<file path="config.mk">
export PLATFORM = ihp-sg13g2
export DESIGN_NAME = key_debounce
export DESIGN_NICKNAME = d
export VERILOG_FILES = /design/src/rtl/key_debounce_pkg.sv /design/src/rtl/sync2_ff.sv /design/src/rtl/key_debounce.sv
export SDC_FILE = /design/constraint.sdc
export NUM_CORES = 1
export LEC_CHECK = 0
export ABC_CLOCK_PERIOD_IN_PS = 1830
export BUFFER_PORTS_ARGS = -buffer_cell sg13g2_buf_2
export CORE_MARGIN = 20
export CORE_UTILIZATION = 25
export CTS_BUF_LIST = sg13g2_buf_2
export DETAILED_ROUTE_END_ITERATION = 8
export PLACE_DENSITY = 0.51
export SYNTH_ARGS = -nofsm -noshare
export SYNTH_HDL_FRONTEND = slang
export SYNTH_SLANG_ARGS = --single-unit
</file>
<file path="constraint.sdc">
create_clock -name clock -period 1.83 [get_ports clock]
set_clock_uncertainty 0.1 [all_clocks]
set_input_delay 0.0915 -clock clock [delete_from_list [all_inputs] [get_ports clock]]
set_output_delay 0.0915 -clock clock [all_outputs]
set_load 0.05 [all_outputs]
</file>
<file path="src/rtl/key_debounce_pkg.sv">
// Shared types and widths for the push-button debouncer.
package key_debounce_pkg;

    localparam int KEY_PERIOD_W = 25;
    localparam int KEY_HOLD_W   = 27;

    typedef enum logic [1:0] {
        IDLE       = 2'd0,
        PRESS_WAIT = 2'd1,
        PRESSED    = 2'd2,
        REL_WAIT   = 2'd3
    } key_state_t;

endpackage

</file>
<file path="src/rtl/sync2_ff.sv">
// Two-flop synchronizer for a single asynchronous input, with selectable reset value.
module sync2_ff #(
    parameter logic RST_VAL = 1'b1
) (
    input  logic clock,
    input  logic reset_n,
    input  logic d,
    output logic q
);

    logic sync1_q;
    logic sync2_q;

    always_ff @(posedge clock or negedge reset_n) begin
        if (!reset_n) begin
            sync1_q <= RST_VAL;
            sync2_q <= RST_VAL;
        end else begin
            sync1_q <= d;
            sync2_q <= sync1_q;
        end
    end

    assign q = sync2_q;

endmodule

</file>
<file path="src/rtl/key_debounce.sv">
// Debounces an active-low push-button and emits press/release (and optional long-press) strobes.
// Optional long-press detection is enabled by defining KEY_LONG_PRESS_EN.
module key_debounce
    import key_debounce_pkg::*;
#(
    parameter int unsigned LONG_CYCLES = 125_000_000
) (
    input  logic                    clock,
    input  logic                    reset_n,
    input  logic                    key_n,
    input  logic [KEY_PERIOD_W-1:0] period,
    output logic                    pressed,
    output logic                    press_pulse,
    output logic                    release_pulse,
    output logic                    long_pulse
);

    logic key_s;

    sync2_ff #(.RST_VAL(1'b1)) u_key_sync (
        .clock   (clock),
        .reset_n (reset_n),
        .d       (key_n),
        .q       (key_s)
    );

    key_state_t              state_q, state_d;
    logic [KEY_PERIOD_W-1:0] cnt_q, cnt_d;
    logic                    pressed_q, pressed_d;
    logic                    press_pulse_q, press_pulse_d;
    logic                    release_pulse_q, release_pulse_d;

    // cnt only increments while below period, so it can never wrap;
    // a lowered period is caught by the >= on the next cycle.
    always_comb begin
        state_d         = state_q;
        cnt_d           = cnt_q;
        pressed_d       = pressed_q;
        press_pulse_d   = 1'b0;
        release_pulse_d = 1'b0;
        case (state_q)
            IDLE: begin
                if (!key_s) begin
                    state_d = PRESS_WAIT;
                    cnt_d   = '0;
                end
            end
            PRESS_WAIT: begin
                if (key_s) begin
                    state_d = IDLE;
                end else if (cnt_q >= period) begin
                    state_d       = PRESSED;
                    pressed_d     = 1'b1;
                    press_pulse_d = 1'b1;
                end else begin
                    cnt_d = cnt_q + KEY_PERIOD_W'(1);
                end
            end
            PRESSED: begin
                if (key_s) begin
                    state_d = REL_WAIT;
                    cnt_d   = '0;
                end
            end
            REL_WAIT: begin
                if (!key_s) begin
                    state_d = PRESSED;
                end else if (cnt_q >= period) begin
                    state_d         = IDLE;
                    pressed_d       = 1'b0;
                    release_pulse_d = 1'b1;
                end else begin
                    cnt_d = cnt_q + KEY_PERIOD_W'(1);
                end
            end
            default: state_d = IDLE;
        endcase
    end

    always_ff @(posedge clock or negedge reset_n) begin
        if (!reset_n) begin
            state_q         <= IDLE;
            cnt_q           <= '0;
            pressed_q       <= 1'b0;
            press_pulse_q   <= 1'b0;
            release_pulse_q <= 1'b0;
        end else begin
            state_q         <= state_d;
            cnt_q           <= cnt_d;
            pressed_q       <= pressed_d;
            press_pulse_q   <= press_pulse_d;
            release_pulse_q <= release_pulse_d;
        end
    end

    assign pressed       = pressed_q;
    assign press_pulse   = press_pulse_q;
    assign release_pulse = release_pulse_q;

`ifdef KEY_LONG_PRESS_EN
    localparam logic [KEY_HOLD_W-1:0] LONG_SAT  = KEY_HOLD_W'(LONG_CYCLES);
    localparam logic [KEY_HOLD_W-1:0] LONG_LAST = KEY_HOLD_W'(LONG_CYCLES - 1);

    logic [KEY_HOLD_W-1:0] hold_q, hold_d;
    logic                  long_pulse_q, long_pulse_d;

    // Hold time survives release bounces (REL_WAIT -> PRESSED); saturation
    // makes the strobe one-shot, and a same-cycle release suppresses it.
    always_comb begin
        hold_d       = hold_q;
        long_pulse_d = 1'b0;
        if (press_pulse_d) begin
            hold_d = '0;
        end else if (state_q == PRESSED || state_q == REL_WAIT) begin
            if (hold_q != LONG_SAT)
                hold_d = hold_q + KEY_HOLD_W'(1);
            long_pulse_d = (hold_q == LONG_LAST) && !release_pulse_d;
        end
    end

    always_ff @(posedge clock or negedge reset_n) begin
        if (!reset_n) begin
            hold_q       <= '0;
            long_pulse_q <= 1'b0;
        end else begin
            hold_q       <= hold_d;
            long_pulse_q <= long_pulse_d;
        end
    end

    assign long_pulse = long_pulse_q;
`else
    logic unused_long_cfg;
    assign unused_long_cfg = ^LONG_CYCLES;
    assign long_pulse      = 1'b0;
`endif

endmodule

</file>
Word-level counts from Yosys, hierarchy flattened
Index checks and enable logic that the tools add are counted.

word-level totals
  register bits = 32
  input bits = 28
  output and inout port bits = 4
  word-level logic and storage cells = 48

operators by class
  add/subtract/negate cells = 1
  equality and inequality tests = 11
  $lt $le $gt $ge = 1
  reductions and logical operators = 5
  multiplexer cells = 23

operator list
  kind                                                   count
  2-to-1 mux 25 bit                                      5
  case mux 25 bit (4 select lines)                       1
  adder 25 x 1 -> 25 bit, second input constant          1
  >= comparator 25 bit                                   1
  2-to-1 mux 2 bit                                       6
  2-to-1 mux 1 bit                                       9
  inequality test 2 bit, second input constant           4
  case mux 2 bit (4 select lines)                        1
  AND reduction 4 bit                                    2
  AND reduction 5 bit                                    1
  == test 2 bit, second input constant                   2
  inequality test 2 x 1 -> 1 bit, second input constant  2
  inequality test 3 x 2 -> 1 bit, second input constant  1
  inequality test 3 bit, second input constant           1
  == test 2 x 1 -> 1 bit, second input constant          1
  zero test 2 bit                                        1
  case mux 1 bit (2 select lines)                        1
  nonzero test 2 bit                                     1

Depth between registers and ports, before layout
Gate-level depths: netlist of the first run.

  depth after elaboration = 4
  gate-level depth with buffers = 11
  gate-level depth less buffers = 8

Modules after synthesis
From an unflattened synthesis of the first run, not the netlist that was laid out.

second synthesis, totals
  cells, all modules = 280
  area total of the unflattened synthesis = 3956.9 um2

by module, submodules not included
  module        area each (um2)  times used  seq. area each (um2)  cells each
  key_debounce  3844.4           1           1469.7                276
  sync2_ff      112.5            1           98.0                  4

Worst setup path after synthesis of the first run
No wires, ideal clock.

  path type = register to register
  from = register cnt_q[1]
  to = register cnt_q[23]
  path buffers = 0
  clock period less this slack = 1.711 ns
  arrival = 1.472 ns
  data required time = 1.591 ns
  setup slack = 0.119 ns
  setup time = 0.139 ns
  stages on the path, launching flop included = 9
  path through = dfrbpq_1 nand4_1 nor3_2 nand2_2 or4_1 nor3_2 and2_2 nand4_1 a221oi_1

on the way
  longest elaborated chain between the ends = 4
  elaborated cells on any way between the ends = 6
  classes of those cells = add/sub (1); order compare (1); mux (4)

RTL lines
  item                                                            RTL line                                source
  from (decl)                                                     key_debounce.sv:28                      logic [KEY_PERIOD_W-1:0] cnt_q, cnt_d;
  from (signal assigned)                                          key_debounce.sv:89                      cnt_q <= cnt_d;
  adder 25 x 1 -> 25 bit or >= comparator 25 bit (tied branches)  n/a
  2-to-1 mux 25 bit *                                             key_debounce.sv:51, key_debounce.sv:68
  2-to-1 mux 25 bit, on equally long branches                     key_debounce.sv:66, key_debounce.sv:49
  case mux 25 bit (4 select lines) *                              key_debounce.sv:41                      case (state_q)

Mark *: on every way between the ends. The rest lies on a longest branch, timed or not. The select of a mux whose other input is x is not followed.
A chain may end at the register's enable or synchronous reset.

Final worst setup path of the first run
  from = register cnt_q[18]
  to = register cnt_q[23]

The elaborated chain is that of the path after synthesis.

==> results.md, run 1 <==
| Step | Metric | Reported |
|---|---|---|
| outcome | Outcome | finished, final reports clean |
| synth | Fraction of the yosys area taken by sequential cells | 35.5% |
| worst setup path | Kind of launch point of the worst setup path | register |
| power and ir drop | P_leak | 760 nW |
| hold path | Tightest Hold Check Type | register to register |
| clocking | CTS tree | done |
| clocking | Clock root buffer | sg13g2_buf_2 |
| power and ir drop | Power per Cell Area | 483 nW/um2 |
| synth | Biggest area consumer among synthesized cells | sg13g2_dfrbpq_1 |
| worst setup path | Critical Path Max Stage Delay | 0.22 ns |
| clocking | Clock transition time at the flip-flop clock pins of the worst setup and hold paths | 0.05 ns |
| floorplan | Count of standard-cell rows | 34 |
| final layout | Growth of design area from synthesis to finish | 15.0% |
| clocking | Insertion delay to the later sink of the worst-skew pair | 0.25 ns |
| synth | Total number of yosys warnings | 1 |
| worst setup path | CP max-delay cell | sg13g2_dfrbpq_2 |
| power and ir drop | Clk network pwr share | 10.8% |
| worst setup path | Buffering stage count on the worst path with inverters included | 3 |
| final layout | Antenna diode count | 0 |
| worst setup path | Ordered list of cells on the worst path | inv_1 -> a221oi_1 -> nand3b_1 -> buf_4 -> nor4_2 -> a22oi_1 -> and2_2 -> buf_1 -> and2_1 -> a221oi_1 |
| power and ir drop | Fraction of power consumed by sequential logic | 53.4% |
| clocking | Maximum root-to-sink buffer count | 2 |
| worst setup path | Logic depth of the worst register-to-register path | 10 |
| timing | Final period demand of the worst path | 1.73 ns |
| clocking | Number of H-tree levels | 3 |
| synth | Syn Nets | 366 |
| synth | Count of different cell masters after synthesis | 34 |
| timing | Peak Freq | 577 MHz |
| floorplan | Horizontal die dimension | 173 um |
| worst setup path | Crit path max fanout | 6 |
| power and ir drop | Net switching power figure | 0.000829 W |
| synth | Dominant register cell in the synthesized netlist | sg13g2_dfrbpq_1 |
| worst setup path | Most numerous cell on the critical path | sg13g2_a221oi_1 |
| worst setup path | Critical Path Source | cnt_q[18] |
| routing | Number of vias in the routed layout | 2,642 |
| timing | Worst slew pin tran | 0.348 ns |
| floorplan | Ports placed on the boundary | 32 |
| synth | Area of the mapped netlist | 4420 um2 |
| timing | Setup TNS | 0 ns |
| floorplan | Initial standard-cell utilization of the core | 26.0% |
| hold path | Worst Hold Launch | u_key_sync.sync1_q |
| worst setup path | Crit path arrival time | 1.74 ns |
| power and ir drop | Sw frac | 33.8% |
| floorplan | Height of the die | 173 um |
| global routing | Via count of the first global-routing pass | 2,582 |
| synth | Number of synthesized register bits | 32 |
| clocking | Total clock sinks | 32 |
| power and ir drop | IR drop worst, VDD | 12.5 mV |
| routing | Length of the first detailed-routing pass in iterations | 4 |
| global routing | Pin count of the biggest net entering global routing | 9 |
| routing | Iter 0 DRT Violations | 122 |
| global routing | First-pass GRT wire length | 15.5 mm |
| timing | Unrepaired setup endpoints after global routing | false |
| worst setup path | Kind of cell adding the most delay to the critical path | simple AND/OR/NAND/NOR gates |
| synth | Average footprint of a synthesized cell | 13.1 um2 |
| timing | Worst slew slack as a fraction of its limit | 86.1% |
| final layout | # nets final | 444 |
| floorplan | Core Region | 17,000 um2 |
| hold path | Worst Hold End | u_key_sync.q |
| hold path | Worst hold path cell count | 0 |
| worst setup path | Reg-to-reg critical path endpoint | cnt_q[23] |
| global routing | GRT Resource Usage Total | 4.50% |
| timing | Period utilization | 94.7% |
| worst setup path | Reg-to-reg slack, setup | 0.1 ns |
| synth | Most numerous cell in the Yosys netlist | sg13g2_nand2_1 |
| global routing | Leftover overflow at the end of global routing | 0 |
| synth | Post-synthesis instance total | 338 |
| routing | Overall routed net length | 9.92 mm |
| global routing | Number of antenna violations at the first check in global routing | 0 |
| routing | Detailed-route DRC error count | 0 |
| timing | Slew Viols, Final | 0 |
| clocking | Number of buffers created by CTS | 9 |
| place | Port buffer count | 30 |
| worst setup path | Critical path class | register to register |
| timing | Number of max-fanout violations in the final report | 0 |
| synth | Top cells by instance count after synthesis | sg13g2_nand2_1, sg13g2_o21ai_1, sg13g2_dfrbpq_1 |
| floorplan | Total die area | 29,900 um2 |
| routing | Antenna violation net count after detailed routing | 0 |
| synth | Largest cells by area after synthesis | sg13g2_dfrbpq_1, sg13g2_o21ai_1, sg13g2_nand2_1 |
| final layout | Count of filler cells inserted in the layout | 1,179 |
| place | Half-perimeter wire length of the detailed placement result | 7.86 mm |
| flow run | Maxcap violations | 0 |
| place | Final weighted congestion in routability-driven placement | 0.486 |
| worst setup path | Reg2Reg Launch Point | cnt_q[18] |
| timing | Final setup vio count | 0 |
| timing | Hold Fails Final Rpt | 0 |
| routing | Vias per Instance | 6.38 |
| power and ir drop | Total internal power | 0.00162 W |
| final layout | Fraction of final layout cells with drive strength greater than 1 | 14.0% |
| power and ir drop | Proportion of power drawn by combinational gates | 35.8% |
| timing | Worst hold slack | 0.104 ns |
| routing | Final routed wire length divided by cell count | 24.0 um |
| worst setup path | Critical Path Sink Type | register |
| synth | Top-area cell type share of the netlist area | 35.5% |
| floorplan | Number of well taps | 0 |
| worst setup path | Critical path required time | 1.84 ns |
[power groups by stage]
stage	logic [W]	clock network, W	registers (W)
finish	0.000877	0.000266	0.00131
global route	0.000985	0.000303	0.00133
CTS	0.000870	0.000276	0.00131
detailed placement	0.000858	0	0.00132
global placement	0.000859	0	0.00132
floorplan	0.000584	0	0.00132
[worst max-delay path by stage]
| stage | endpoint | cells past startpoint |
|---|---|---|
| 2_1_floorplan | cnt_q[23] | 8 |
| 3_3_place_gp | cnt_q[7] | 9 |
| 3_5_place_dp | cnt_q[15] | 9 |
| 4_1_cts | cnt_q[23] | 9 |
| 5_1_grt | cnt_q[23] | 9 |
| 6_report | cnt_q[23] | 10 |
[timing repair]
action                     4_1_cts  5_1_grt
setup buffers                    0        3
setup endpoints to repair       13       21
pin swaps                        3        6
resized for setup                3        4
hold endpoints to repair         4        0
hold buffers                     2        0
[layout make-up]
type                            instances  area (um2)  share of cell area, %
Clock buffer                            9        81.6                   1.61
Inverter                               23         125                   2.46
Multi-Input combinational cell        263        2570                   50.6
Sequential cell                        32        1570                   30.9
Tie cell                                1        7.26                  0.143
Timing Repair Buffer                   86         728                   14.3
[logic make-up after synthesis]
| logic type | after synthesis | synth area share, % |
|---|---|---|
| AO/OA/AOI/OAI | 65 | 14.7 |
| flip-flops | 32 | 35.5 |
| buffers and inverters | 42 | 6.98 |
| XOR/XNOR | 8 | 2.63 |
| AND/OR/NAND/NOR | 187 | 38.9 |
| other | 1 | 0.164 |
| multiplexers | 3 | 1.23 |
[layer usage]
layer	vias up	GRT usage, %	wire length, um
Metal1	1368	-	-
Metal2	1204	10.8	5090
Metal3	66	7.56	4500
Metal4	4	0	324
Metal5	-	0	9
[worst register-to-register path, delay by kind of cell, from the launching register on]
| family | cells | stage delay, ns |
|---|---|---|
| compound gates | 3 | 0.47 |
| buf+inv | 3 | 0.29 |
| flops | 1 | 0.22 |
| simple gates | 4 | 0.51 |
[state kept, by name, summed over array words and instances (netlist names)]
name,flops
release_pulse,1
u_key_sync.sync1_q,1
press_pulse,1
u_key_sync.q,1
cnt_q,25
pressed,1
state_q,2
[through the flow]
stage	worst slack, ns	instances	instance area (um2)	utilization, %	power [W]
finish	0.0970	414	5080	29.8	0.00245
global route	0.000177	414	5080	29.8	0.00262
CTS	0.00423	411	5030	29.6	0.00246
detailed placement	-0.0448	400	4900	28.8	0.00218
global placement	-0.0355	400	4900	28.8	0.00218
floorplan	0.119	338	4420	-	0.00190
[cell usage in the layout (no fill, tap or decap), types with 2 or more instances in the layout]
master / instances
sg13g2_nor2b_1: 12
sg13g2_nand3_1: 25
sg13g2_nor3_1: 13
sg13g2_buf_2: 43
sg13g2_nand2_1: 40
sg13g2_o21ai_1: 36
sg13g2_nor3_2: 3
sg13g2_nor4_2: 2
sg13g2_a21oi_1: 14
sg13g2_dfrbpq_2: 2
sg13g2_nor2_1: 17
sg13g2_or4_1: 3
sg13g2_nor4_1: 5
sg13g2_and3_1: 3
sg13g2_mux2_1: 3
sg13g2_a21o_1: 4
sg13g2_a22oi_1: 3
sg13g2_xor2_1: 5
sg13g2_nand2b_1: 21
sg13g2_and2_1: 9
sg13g2_nand4_1: 22
sg13g2_a221oi_1: 7
sg13g2_dfrbpq_1: 30
sg13g2_and2_2: 2
sg13g2_buf_1: 48
sg13g2_nand2_2: 2
sg13g2_inv_1: 23
sg13g2_or2_1: 3
sg13g2_dlygate4sd3_1: 2
sg13g2_xnor2_1: 3
sg13g2_and4_1: 2
Note: power is estimated with default switching activity, not from simulation.
==> run 2, diff against run 1 <==
- ABC_AREA: default -> 1
- BUFFER_PORTS_ARGS: -buffer_cell sg13g2_buf_2 -> default
- DONT_BUFFER_PORTS: default -> 1
- PLACE_DENSITY: 0.51 -> 0.49
- RECOVER_POWER: default -> 50
==> run 2 against run 1 <==
Worst setup slack worse by 0.079 ns. Global-route usage is 0.41 points lower. Register-to-register slack worse by 0.08 ns. Non-clock buffer count is 23 lower. Sequential share of layout area is 1.1 points higher. Core utilization is 0.90 points higher. Critical endpoint is now cnt_q[24]. Largest cell class unchanged. Largest power group unchanged.
==> results.md, run 2 <==
| Step | Metric | Reported | Change |
|---|---|---|---|
| final layout | Antenna diode count | 0 | unchanged |
| global routing | Leftover overflow at the end of global routing | 0 | unchanged |
| final layout | Biggest regs | cnt_q (25), state_q (2) | unchanged |
| synth | Dominant register cell in the synthesized netlist | sg13g2_dfrbpq_1 | unchanged |
| final layout | Final std cell area, no fill | 4920 um2 | was 5080 um2 |
| synth | Average footprint of a synthesized cell | 11.7 um2 | was 13.1 um2 |
| global routing | GRT Resource Usage Total | 4.09% | was 4.50% |
| worst setup path | Critical Path Sink Type | register | unchanged |
| synth | Count of different cell masters after synthesis | 28 | was 34 |
| final layout | Largest register by flop count | cnt_q | unchanged |
| worst setup path | Critical Path Max Stage Delay | 0.20 ns | was 0.22 ns |
| synth | Total number of yosys warnings | 1 | unchanged |
| floorplan | Number of well taps | 0 | unchanged |
| timing | Hold Fails Final Rpt | 0 | unchanged |
| power and ir drop | Post-layout power | 0.00132 W | was 0.00245 W |
| power and ir drop | Power per Cell Area | 269 nW/um2 | was 483 nW/um2 |
| timing | Peak Freq | 552 MHz | was 577 MHz |
| worst setup path | Depth of the critical timing path with buffers and inverters included | 14 | was 10 |
| floorplan | Core Region | 16,000 um2 | was 17,000 um2 |
| place | Area post-placement | 4320 um2 | was 4900 um2 |
| place | Placed cell count | 378 | was 400 |
| final layout | Non-Filler Instances | 413 | was 414 |
| place | Half-perimeter wire length of the detailed placement result | 6.36 mm | was 7.86 mm |
| routing | Number of vias in the routed layout | 2,345 | was 2,642 |
| final layout | Leading cell type in the layout, fill and taps excluded | sg13g2_nand2_1 | was sg13g2_buf_1 |
| synth | Number of synthesized register bits | 32 | unchanged |
| clocking | Clock transition time at the flip-flop clock pins of the worst setup and hold paths | 0.05 ns | about the same |
| synth | Syn Nets | 380 | was 366 |
| timing | Period utilization | 99.0% | was 94.7% |
| synth | Largest cells by area after synthesis | sg13g2_dfrbpq_1, sg13g2_nand2_1, sg13g2_nor2_1 | was sg13g2_dfrbpq_1, sg13g2_o21ai_1, sg13g2_nand2_1 |
| routing | Antenna violation net count after detailed routing | 0 | unchanged |
| final layout | Growth of design area from synthesis to finish | 19.2% | was 15.0% |
| global routing | Pin count of the biggest net entering global routing | 33 | was 9 |
| floorplan | Initial standard-cell utilization of the core | 25.8% | was 26.0% |
| timing | Final setup vio count | 0 | unchanged |
| synth | Top-area cell type share of the netlist area | 38.0% | was 35.5% |
| timing | Worst slew slack as a fraction of its limit | 89.2% | was 86.1% |
| worst setup path | Crit path arrival time | 1.84 ns | was 1.74 ns |
| worst setup path | Crit path max fanout | 4 | was 6 |
| floorplan | Ports placed on the boundary | 32 | unchanged |
| clocking | Insertion delay to the later sink of the worst-skew pair | 0.25 ns | about the same |
| worst setup path | Kind of launch point of the worst setup path | register | unchanged |
| floorplan | Height of the die | 168 um | was 173 um |
| clocking | Number of H-tree levels | 3 | unchanged |
| flow run | Maxcap violations | 0 | unchanged |
| timing | Number of max-fanout violations in the final report | 0 | unchanged |
| hold path | Worst hold path cell count | 0 | unchanged |
| synth | Fraction of the yosys area taken by sequential cells | 38.0% | was 35.5% |
| timing | Worst slew pin tran | 0.271 ns | was 0.348 ns |
| clocking | Maximum root-to-sink buffer count | 2 | unchanged |
| synth | Top cells by instance count after synthesis | sg13g2_nand2_1, sg13g2_inv_1, sg13g2_nor2_1 | was sg13g2_nand2_1, sg13g2_o21ai_1, sg13g2_dfrbpq_1 |
| synth | Area of the mapped netlist | 4120 um2 | was 4420 um2 |
| floorplan | Horizontal die dimension | 168 um | was 173 um |
| final layout | Register Area | 1570 um2 | about the same |
| synth | Most numerous cell in the Yosys netlist | sg13g2_nand2_1 | unchanged |
| place | Port buffer count | 0 | was 30 |
| outcome | Outcome | finished, final reports clean | unchanged |
| final layout | Fraction of final layout cells with drive strength greater than 1 | 20.8% | was 14.0% |
| power and ir drop | IR drop worst, VDD | 5.87 mV | was 12.5 mV |
| worst setup path | Kind of cell adding the most delay to the critical path | simple AND/OR/NAND/NOR gates | unchanged |
| worst setup path | Critical path class | register to register | unchanged |
| routing | Detailed-route DRC error count | 0 | unchanged |
| power and ir drop | P_leak | 703 nW | was 760 nW |
| worst setup path | Most numerous cell on the critical path | sg13g2_nor3_2 | was sg13g2_a221oi_1 |
| floorplan | Total die area | 28,400 um2 | was 29,900 um2 |
| clocking | Number of buffers created by CTS | 9 | unchanged |
| timing | Unrepaired setup endpoints after global routing | true | was false |
| hold path | Tightest Hold Check Type | register to register | unchanged |
| synth | Biggest area consumer among synthesized cells | sg13g2_dfrbpq_1 | unchanged |
| routing | Length of the first detailed-routing pass in iterations | 4 | unchanged |
| final layout | # nets final | 443 | was 444 |
| routing | Final routed wire length divided by cell count | 21.5 um | was 24.0 um |
| place | Final weighted congestion in routability-driven placement | 0.486 | about the same |
| final layout | Commonest cells after routing, fill and taps aside | sg13g2_nand2_1, sg13g2_inv_1, sg13g2_buf_1, sg13g2_nor2_1, sg13g2_nand2_2 | was sg13g2_buf_1, sg13g2_buf_2, sg13g2_nand2_1, sg13g2_o21ai_1, sg13g2_dfrbpq_1 |
| final layout | Largest register FFs | 25 | unchanged |
| clocking | CTS tree | done | unchanged |
| final layout | Area of the multi-input gates | 2340 um2 | was 2570 um2 |
| floorplan | Count of standard-cell rows | 33 | was 34 |
| timing | Final period demand of the worst path | 1.81 ns | was 1.73 ns |
| global routing | Via count of the first global-routing pass | 2,258 | was 2,582 |
| worst setup path | Buffering stage count on the worst path with inverters included | 2 | was 3 |
| timing | Slew Viols, Final | 0 | unchanged |
| routing | Overall routed net length | 8.88 mm | was 9.92 mm |
| synth | Post-synthesis instance total | 352 | was 338 |
| worst setup path | Critical path required time | 1.86 ns | was 1.84 ns |
| final layout | Count of filler cells inserted in the layout | 1,120 | was 1,179 |
| global routing | Number of antenna violations at the first check in global routing | 0 | unchanged |
| global routing | First-pass GRT wire length | 13.0 mm | was 15.5 mm |
| routing | Iter 0 DRT Violations | 84 | was 122 |
| clocking | Clock root buffer | sg13g2_buf_2 | unchanged |
| clocking | Total clock sinks | 32 | unchanged |
| worst setup path | Ordered list of cells on the worst path | nand2_2 -> nor2_2 -> nand4_1 -> buf_2 -> nor3_2 -> nand4_1 -> buf_2 -> nor3_2 -> nand3_1 -> nor3_2 -> nand3_1 -> a21oi_1 -> nand2_1 -> nand2_1 | was inv_1 -> a221oi_1 -> nand3b_1 -> buf_4 -> nor4_2 -> a22oi_1 -> and2_2 -> buf_1 -> and2_1 -> a221oi_1 |
| routing | Vias per Instance | 5.68 | was 6.38 |
| worst setup path | Logic depth of the worst register-to-register path | 14 | was 10 |
| worst setup path | CP max-delay cell | sg13g2_dfrbpq_2 | unchanged |
run 2: cell types whose count changed after synthesis, sizes merged, moves of 8 or more:
cell / change
nand2: +64
o21ai: -31
nor2: +29
inv: +27
nand4: -18
nand2b: -14
nor3: +12
and2: -10
buf: -8
run 2: timing repair:
item	CTS	global route
endpoints found under the hold margin	33	0
setup buffers	2	18
hold buffers	2	0
setup endpoints to repair	27	29
pin swaps	1	21
gates resized for setup	6	59
run 2: worst reg2reg max path: stages (launching register included):
cell and delay (ns):
sg13g2_dfrbpq_2 0.20, sg13g2_nand2_2 0.06, sg13g2_nor2_2 0.08, sg13g2_nand4_1 0.09, sg13g2_buf_2 0.11, sg13g2_nor3_2 0.13, sg13g2_nand4_1 0.14, sg13g2_buf_2 0.12
sg13g2_nor3_2 0.13, sg13g2_nand3_1 0.14, sg13g2_nor3_2 0.11, sg13g2_nand3_1 0.09, sg13g2_a21oi_1 0.09, sg13g2_nand2_1 0.06, sg13g2_nand2_1 0.03
run 2: final cells by class:
| type | instances | share of cell area [%] |
|---|---|---|
| Clock buffer | 9 | 1.66 |
| Inverter | 50 | 5.72 |
| Multi-Input combinational cell | 258 | 47.6 |
| Sequential cell | 32 | 32.0 |
| Tie cell | 1 | 0.148 |
| Timing Repair Buffer | 63 | 12.8 |
run 2: cells by family (layout without fill, tap and decap cells):
logic type | after synthesis | count (layout) | synth area share (%)
AOI/OAI and AO/OA | 22 | 22 | 5.36
and+or+nand+nor | 235 | 235 | 46.8
buffers and inverters | 61 | 122 | 9.28
other | 1 | 1 | 0.176
DFF | 32 | 32 | 38.0
xor gates and xnor gates | 1 | 1 | 0.352
run 2: final timing paths:
check	end	start	slack, ns
worst min-delay path	u_key_sync.q	u_key_sync.sync1_q	0.1
max in group asynchronous	press_pulse	reset_n	0.80
worst max register to register	cnt_q[24]	cnt_q[1]	0.02
worst max-delay path	cnt_q[24]	cnt_q[1]	0.02
min in group asynchronous	cnt_q[22]	reset_n	0.54
worst min register to register	u_key_sync.q	u_key_sync.sync1_q	0.1
run 2: per-layer routing:
metal   vias up  GRT usage [%]  routed length (um)
Metal4        0              0                 195
Metal3       41           7.38                4130
Metal2     1041           9.14                4560
Metal1     1263              -                   -
Metal5        -              0                   0
run 2: where the power goes:
| group | total (W) | internal (W) | switching [W] |
|---|---|---|---|
| Clock | 0.000262 | 0.0000964 | 0.000165 |
| Sequential | 0.000956 | 0.000951 | 0.00000529 |
| Combinational | 0.000103 | 0.0000441 | 0.0000590 |
| Total | 0.00132 | 0.00109 | 0.000229 |
run 2: per-stage QoR:
stage,hold slack (ns),setup slack [ns],setup TNS (ns),util (%)
after floorplan,0.0423,0.153,0,-
after global placement,0.0439,-0.0509,-0.819,27.0
after detailed placement,0.0437,-0.0725,-1.54,27.0
after CTS,0.0991,0.0107,0,28.1
after global routing,0.107,-0.133,-1.53,30.7
final,0.0989,0.0175,0,30.7
==> run 3, diff against run 2 <==
- CORE_UTILIZATION: 25 -> 40
- PLACE_DENSITY: 0.49 -> 0.66
==> run 3 against run 2 <==
Critical path depth fell by 1. Routed wire length shrank 7.8%. Non-clock buffer count shrank 10. Via count is 2.2% lower. Die area down 29%. Core utilization is 18 points higher. Sequential cell count stayed put. Sequential power is essentially flat. Worst hold slack gained 0.0043 ns. Largest power group unchanged. Combinational power rose by 9%. Clock power decreased by 3%.
==> results.md, run 3 (synthesis results as in run 2) <==
| Step | Metric | Reported | Change |
|---|---|---|---|
| worst setup path | Reg2Reg Launch Point | cnt_q[1] | unchanged |
| hold path | Worst hold path cell count | 0 | unchanged |
| routing | Vias per Instance | 5.69 | was 5.68 |
| final layout | Biggest regs | cnt_q (25), state_q (2) | unchanged |
| clocking | Clock transition time at the flip-flop clock pins of the worst setup and hold paths | 0.05 ns | about the same |
| global routing | Global-route Metal3 utilization | 9.51% | was 7.38% |
| final layout | Commonest cells after routing, fill and taps aside | sg13g2_nand2_1, sg13g2_inv_1, sg13g2_nor2_1, sg13g2_buf_1, sg13g2_nand3_1 | was sg13g2_nand2_1, sg13g2_inv_1, sg13g2_buf_1, sg13g2_nor2_1, sg13g2_nand2_2 |
| worst setup path | Reg-to-reg slack, setup | 0.04 ns | was 0.02 ns |
| global routing | Leftover overflow at the end of global routing | 0 | unchanged |
| timing | Worst slew slack as a fraction of its limit | 90.3% | was 89.2% |
| timing | Peak Freq | 559 MHz | was 552 MHz |
| routing | Final routed wire length divided by cell count | 20.3 um | was 21.5 um |
| final layout | # nets final | 433 | was 443 |
| timing | Number of max-fanout violations in the final report | 0 | unchanged |
| final layout | Final std cell area, no fill | 4830 um2 | was 4920 um2 |
| global routing | Number of antenna violations at the first check in global routing | 0 | unchanged |
| clocking | Number of buffers created by CTS | 9 | unchanged |
| floorplan | Total die area | 20,000 um2 | was 28,400 um2 |
| clocking | Number of H-tree levels | 3 | unchanged |
| worst setup path | Critical path required time | 1.87 ns | was 1.86 ns |
| timing | Final setup vio count | 0 | unchanged |
| final layout | Count of filler cells inserted in the layout | 618 | was 1,120 |
| routing | Overall routed net length | 8.18 mm | was 8.88 mm |
| global routing | First-pass GRT wire length | 12.5 mm | was 13.0 mm |
| floorplan | Initial standard-cell utilization of the core | 41.4% | was 25.8% |
| global routing | Via count of the first global-routing pass | 2,188 | was 2,258 |
| worst setup path | Critical Path Source | cnt_q[1] | unchanged |
| timing | Worst slew pin tran | 0.242 ns | was 0.271 ns |
| hold path | Worst Hold Launch | u_key_sync.sync1_q | unchanged |
| hold path | Worst Hold End | u_key_sync.q | unchanged |
| worst setup path | Critical Path Sink Type | register | unchanged |
| worst setup path | Reg-to-reg critical path endpoint | cnt_q[24] | unchanged |
| routing | Number of vias in the routed layout | 2,293 | was 2,345 |
| global routing | Metal4 capacity usage during global routing | 0% | unchanged |
| final layout | Fraction of final layout cells with drive strength greater than 1 | 16.6% | was 20.8% |
| timing | Unrepaired setup endpoints after global routing | true | unchanged |
| floorplan | Height of the die | 142 um | was 168 um |
| final layout | Largest register by flop count | cnt_q | unchanged |
| clocking | Maximum root-to-sink buffer count | 2 | unchanged |
| worst setup path | Kind of launch point of the worst setup path | register | unchanged |
| timing | Setup TNS | 0 ns | unchanged |
| worst setup path | Crit path arrival time | 1.82 ns | was 1.84 ns |
| place | Port buffer count | 0 | unchanged |
| global routing | GRT Resource Usage Total | 5.57% | was 4.09% |
| worst setup path | Crit path max fanout | 4 | unchanged |
| worst setup path | Logic depth of the worst register-to-register path | 13 | was 14 |
| power and ir drop | P_leak | 338 nW | was 703 nW |
| power and ir drop | Power per Cell Area | 274 nW/um2 | was 269 nW/um2 |
| global routing | Layer with the highest usage after global routing | Metal2 | unchanged |
| clocking | CTS tree | done | unchanged |
| routing | Detailed-route DRC error count | 0 | unchanged |
| timing | Final period demand of the worst path | 1.79 ns | was 1.81 ns |
| power and ir drop | Post-layout power | 0.00132 W | about the same |
| timing | Slew Viols, Final | 0 | unchanged |
| final layout | Largest register FFs | 25 | unchanged |
| place | Final weighted congestion in routability-driven placement | 0.498 | was 0.486 |
| final layout | Area of the multi-input gates | 2260 um2 | was 2340 um2 |
| routing | Iter 0 DRT Violations | 105 | was 84 |
| floorplan | Core Region | 9950 um2 | was 16,000 um2 |
| power and ir drop | IR drop worst, VDD | 3.41 mV | was 5.87 mV |
| hold path | Tightest Hold Check Type | register to register | unchanged |
| final layout | Leading cell type in the layout, fill and taps excluded | sg13g2_nand2_1 | unchanged |
| clocking | Insertion delay to the later sink of the worst-skew pair | 0.25 ns | about the same |
| final layout | Growth of design area from synthesis to finish | 17.0% | was 19.2% |
| worst setup path | Critical path class | register to register | unchanged |
| floorplan | Count of standard-cell rows | 26 | was 33 |
| global routing | Metal2 usage | 13.2% | was 9.14% |
| floorplan | Horizontal die dimension | 142 um | was 168 um |
| routing | Length of the first detailed-routing pass in iterations | 4 | unchanged |
| global routing | Pin count of the biggest net entering global routing | 33 | unchanged |
| timing | Period utilization | 97.7% | was 99.0% |
| outcome | Outcome | finished, final reports clean | unchanged |
| clocking | Total clock sinks | 32 | unchanged |
| final layout | Register Area | 1570 um2 | unchanged |
| place | Half-perimeter wire length of the detailed placement result | 6.15 mm | was 6.36 mm |
| flow run | Maxcap violations | 0 | unchanged |
| timing | Hold Fails Final Rpt | 0 | unchanged |
| floorplan | Number of well taps | 0 | unchanged |
| place | Area post-placement | 4310 um2 | was 4320 um2 |
| final layout | Antenna diode count | 0 | unchanged |
| floorplan | Ports placed on the boundary | 32 | unchanged |
| clocking | Clock root buffer | sg13g2_buf_2 | unchanged |
| routing | Antenna violation net count after detailed routing | 0 | unchanged |
-- run 3: cell count changes in the layout (fill, tap and decap cells not counted), sizes merged --
cell / delta
buf: -10
-- run 3: cell type report --
cell class,count,share of cell area (%)
clock buffer,9,1.69
inverter,50,5.79
multi-input combinational,258,46.8
sequential,32,32.6
tie,1,0.150
timing repair buffer,53,12.9
-- run 3: power breakdown --
group	total (W)	internal, W	switching [W]
Clock	0.000254	0.0000962	0.000158
Sequential	0.000958	0.000952	0.00000613
Combinational	0.000112	0.0000522	0.0000593
-- run 3: how the worst max path moves through the flow --
stage,endpoint,cells after the start
2_1_floorplan,cnt_q[23],14
3_3_place_gp,cnt_q[24],12
3_5_place_dp,cnt_q[3],24
4_1_cts,cnt_q[3],24
5_1_grt,cnt_q[24],13
6_report,cnt_q[24],13
-- run 3: per-layer routing --
metal	share of wire [%]	vias up	wire [um]
Metal5	0	-	0
Metal3	46	50	3760
Metal4	3.1	0	252
Metal2	51	1002	4170
Metal1	-	1241	-
-- run 3: worst max-delay path, stage by stage (launching register included) --
cell,delay (ns)
sg13g2_dfrbpq_2,0.21
sg13g2_nand2_2,0.06
sg13g2_nor2_2,0.07
sg13g2_nand4_1,0.16
sg13g2_nor3_2,0.15
sg13g2_nand4_1,0.18
sg13g2_nor3_2,0.19
sg13g2_nand3_1,0.15
sg13g2_nor3_2,0.11
sg13g2_nand2_1,0.09
sg13g2_nand2_1,0.05
sg13g2_a21oi_1,0.06
sg13g2_nand2_1,0.05
sg13g2_nand2_1,0.04
-- run 3: repair_timing --
item | CTS | global route
hold buffers | 2 | 0
endpoints found under the setup margin | 1 | 29
endpoints found under the hold margin | 33 | 0
setup buffers | 1 | 9
gates cloned | 0 | 0
gates resized for setup | 0 | 49
pin swaps | 0 | 17
-- run 3: per-stage QoR --
stage | cells | utilization, % | worst slack [ns] | hold slack (ns)
global route | 403 | 48.5 | -0.0884 | 0.113
floorplan | 352 | - | 0.153 | 0.0423
finish | 403 | 48.5 | 0.0412 | 0.103
CTS | 389 | 44.5 | 0.0000628 | 0.104
global placement | 377 | 43.3 | 0.0430 | 0.0447
detailed placement | 377 | 43.3 | 0.0125 | 0.0448
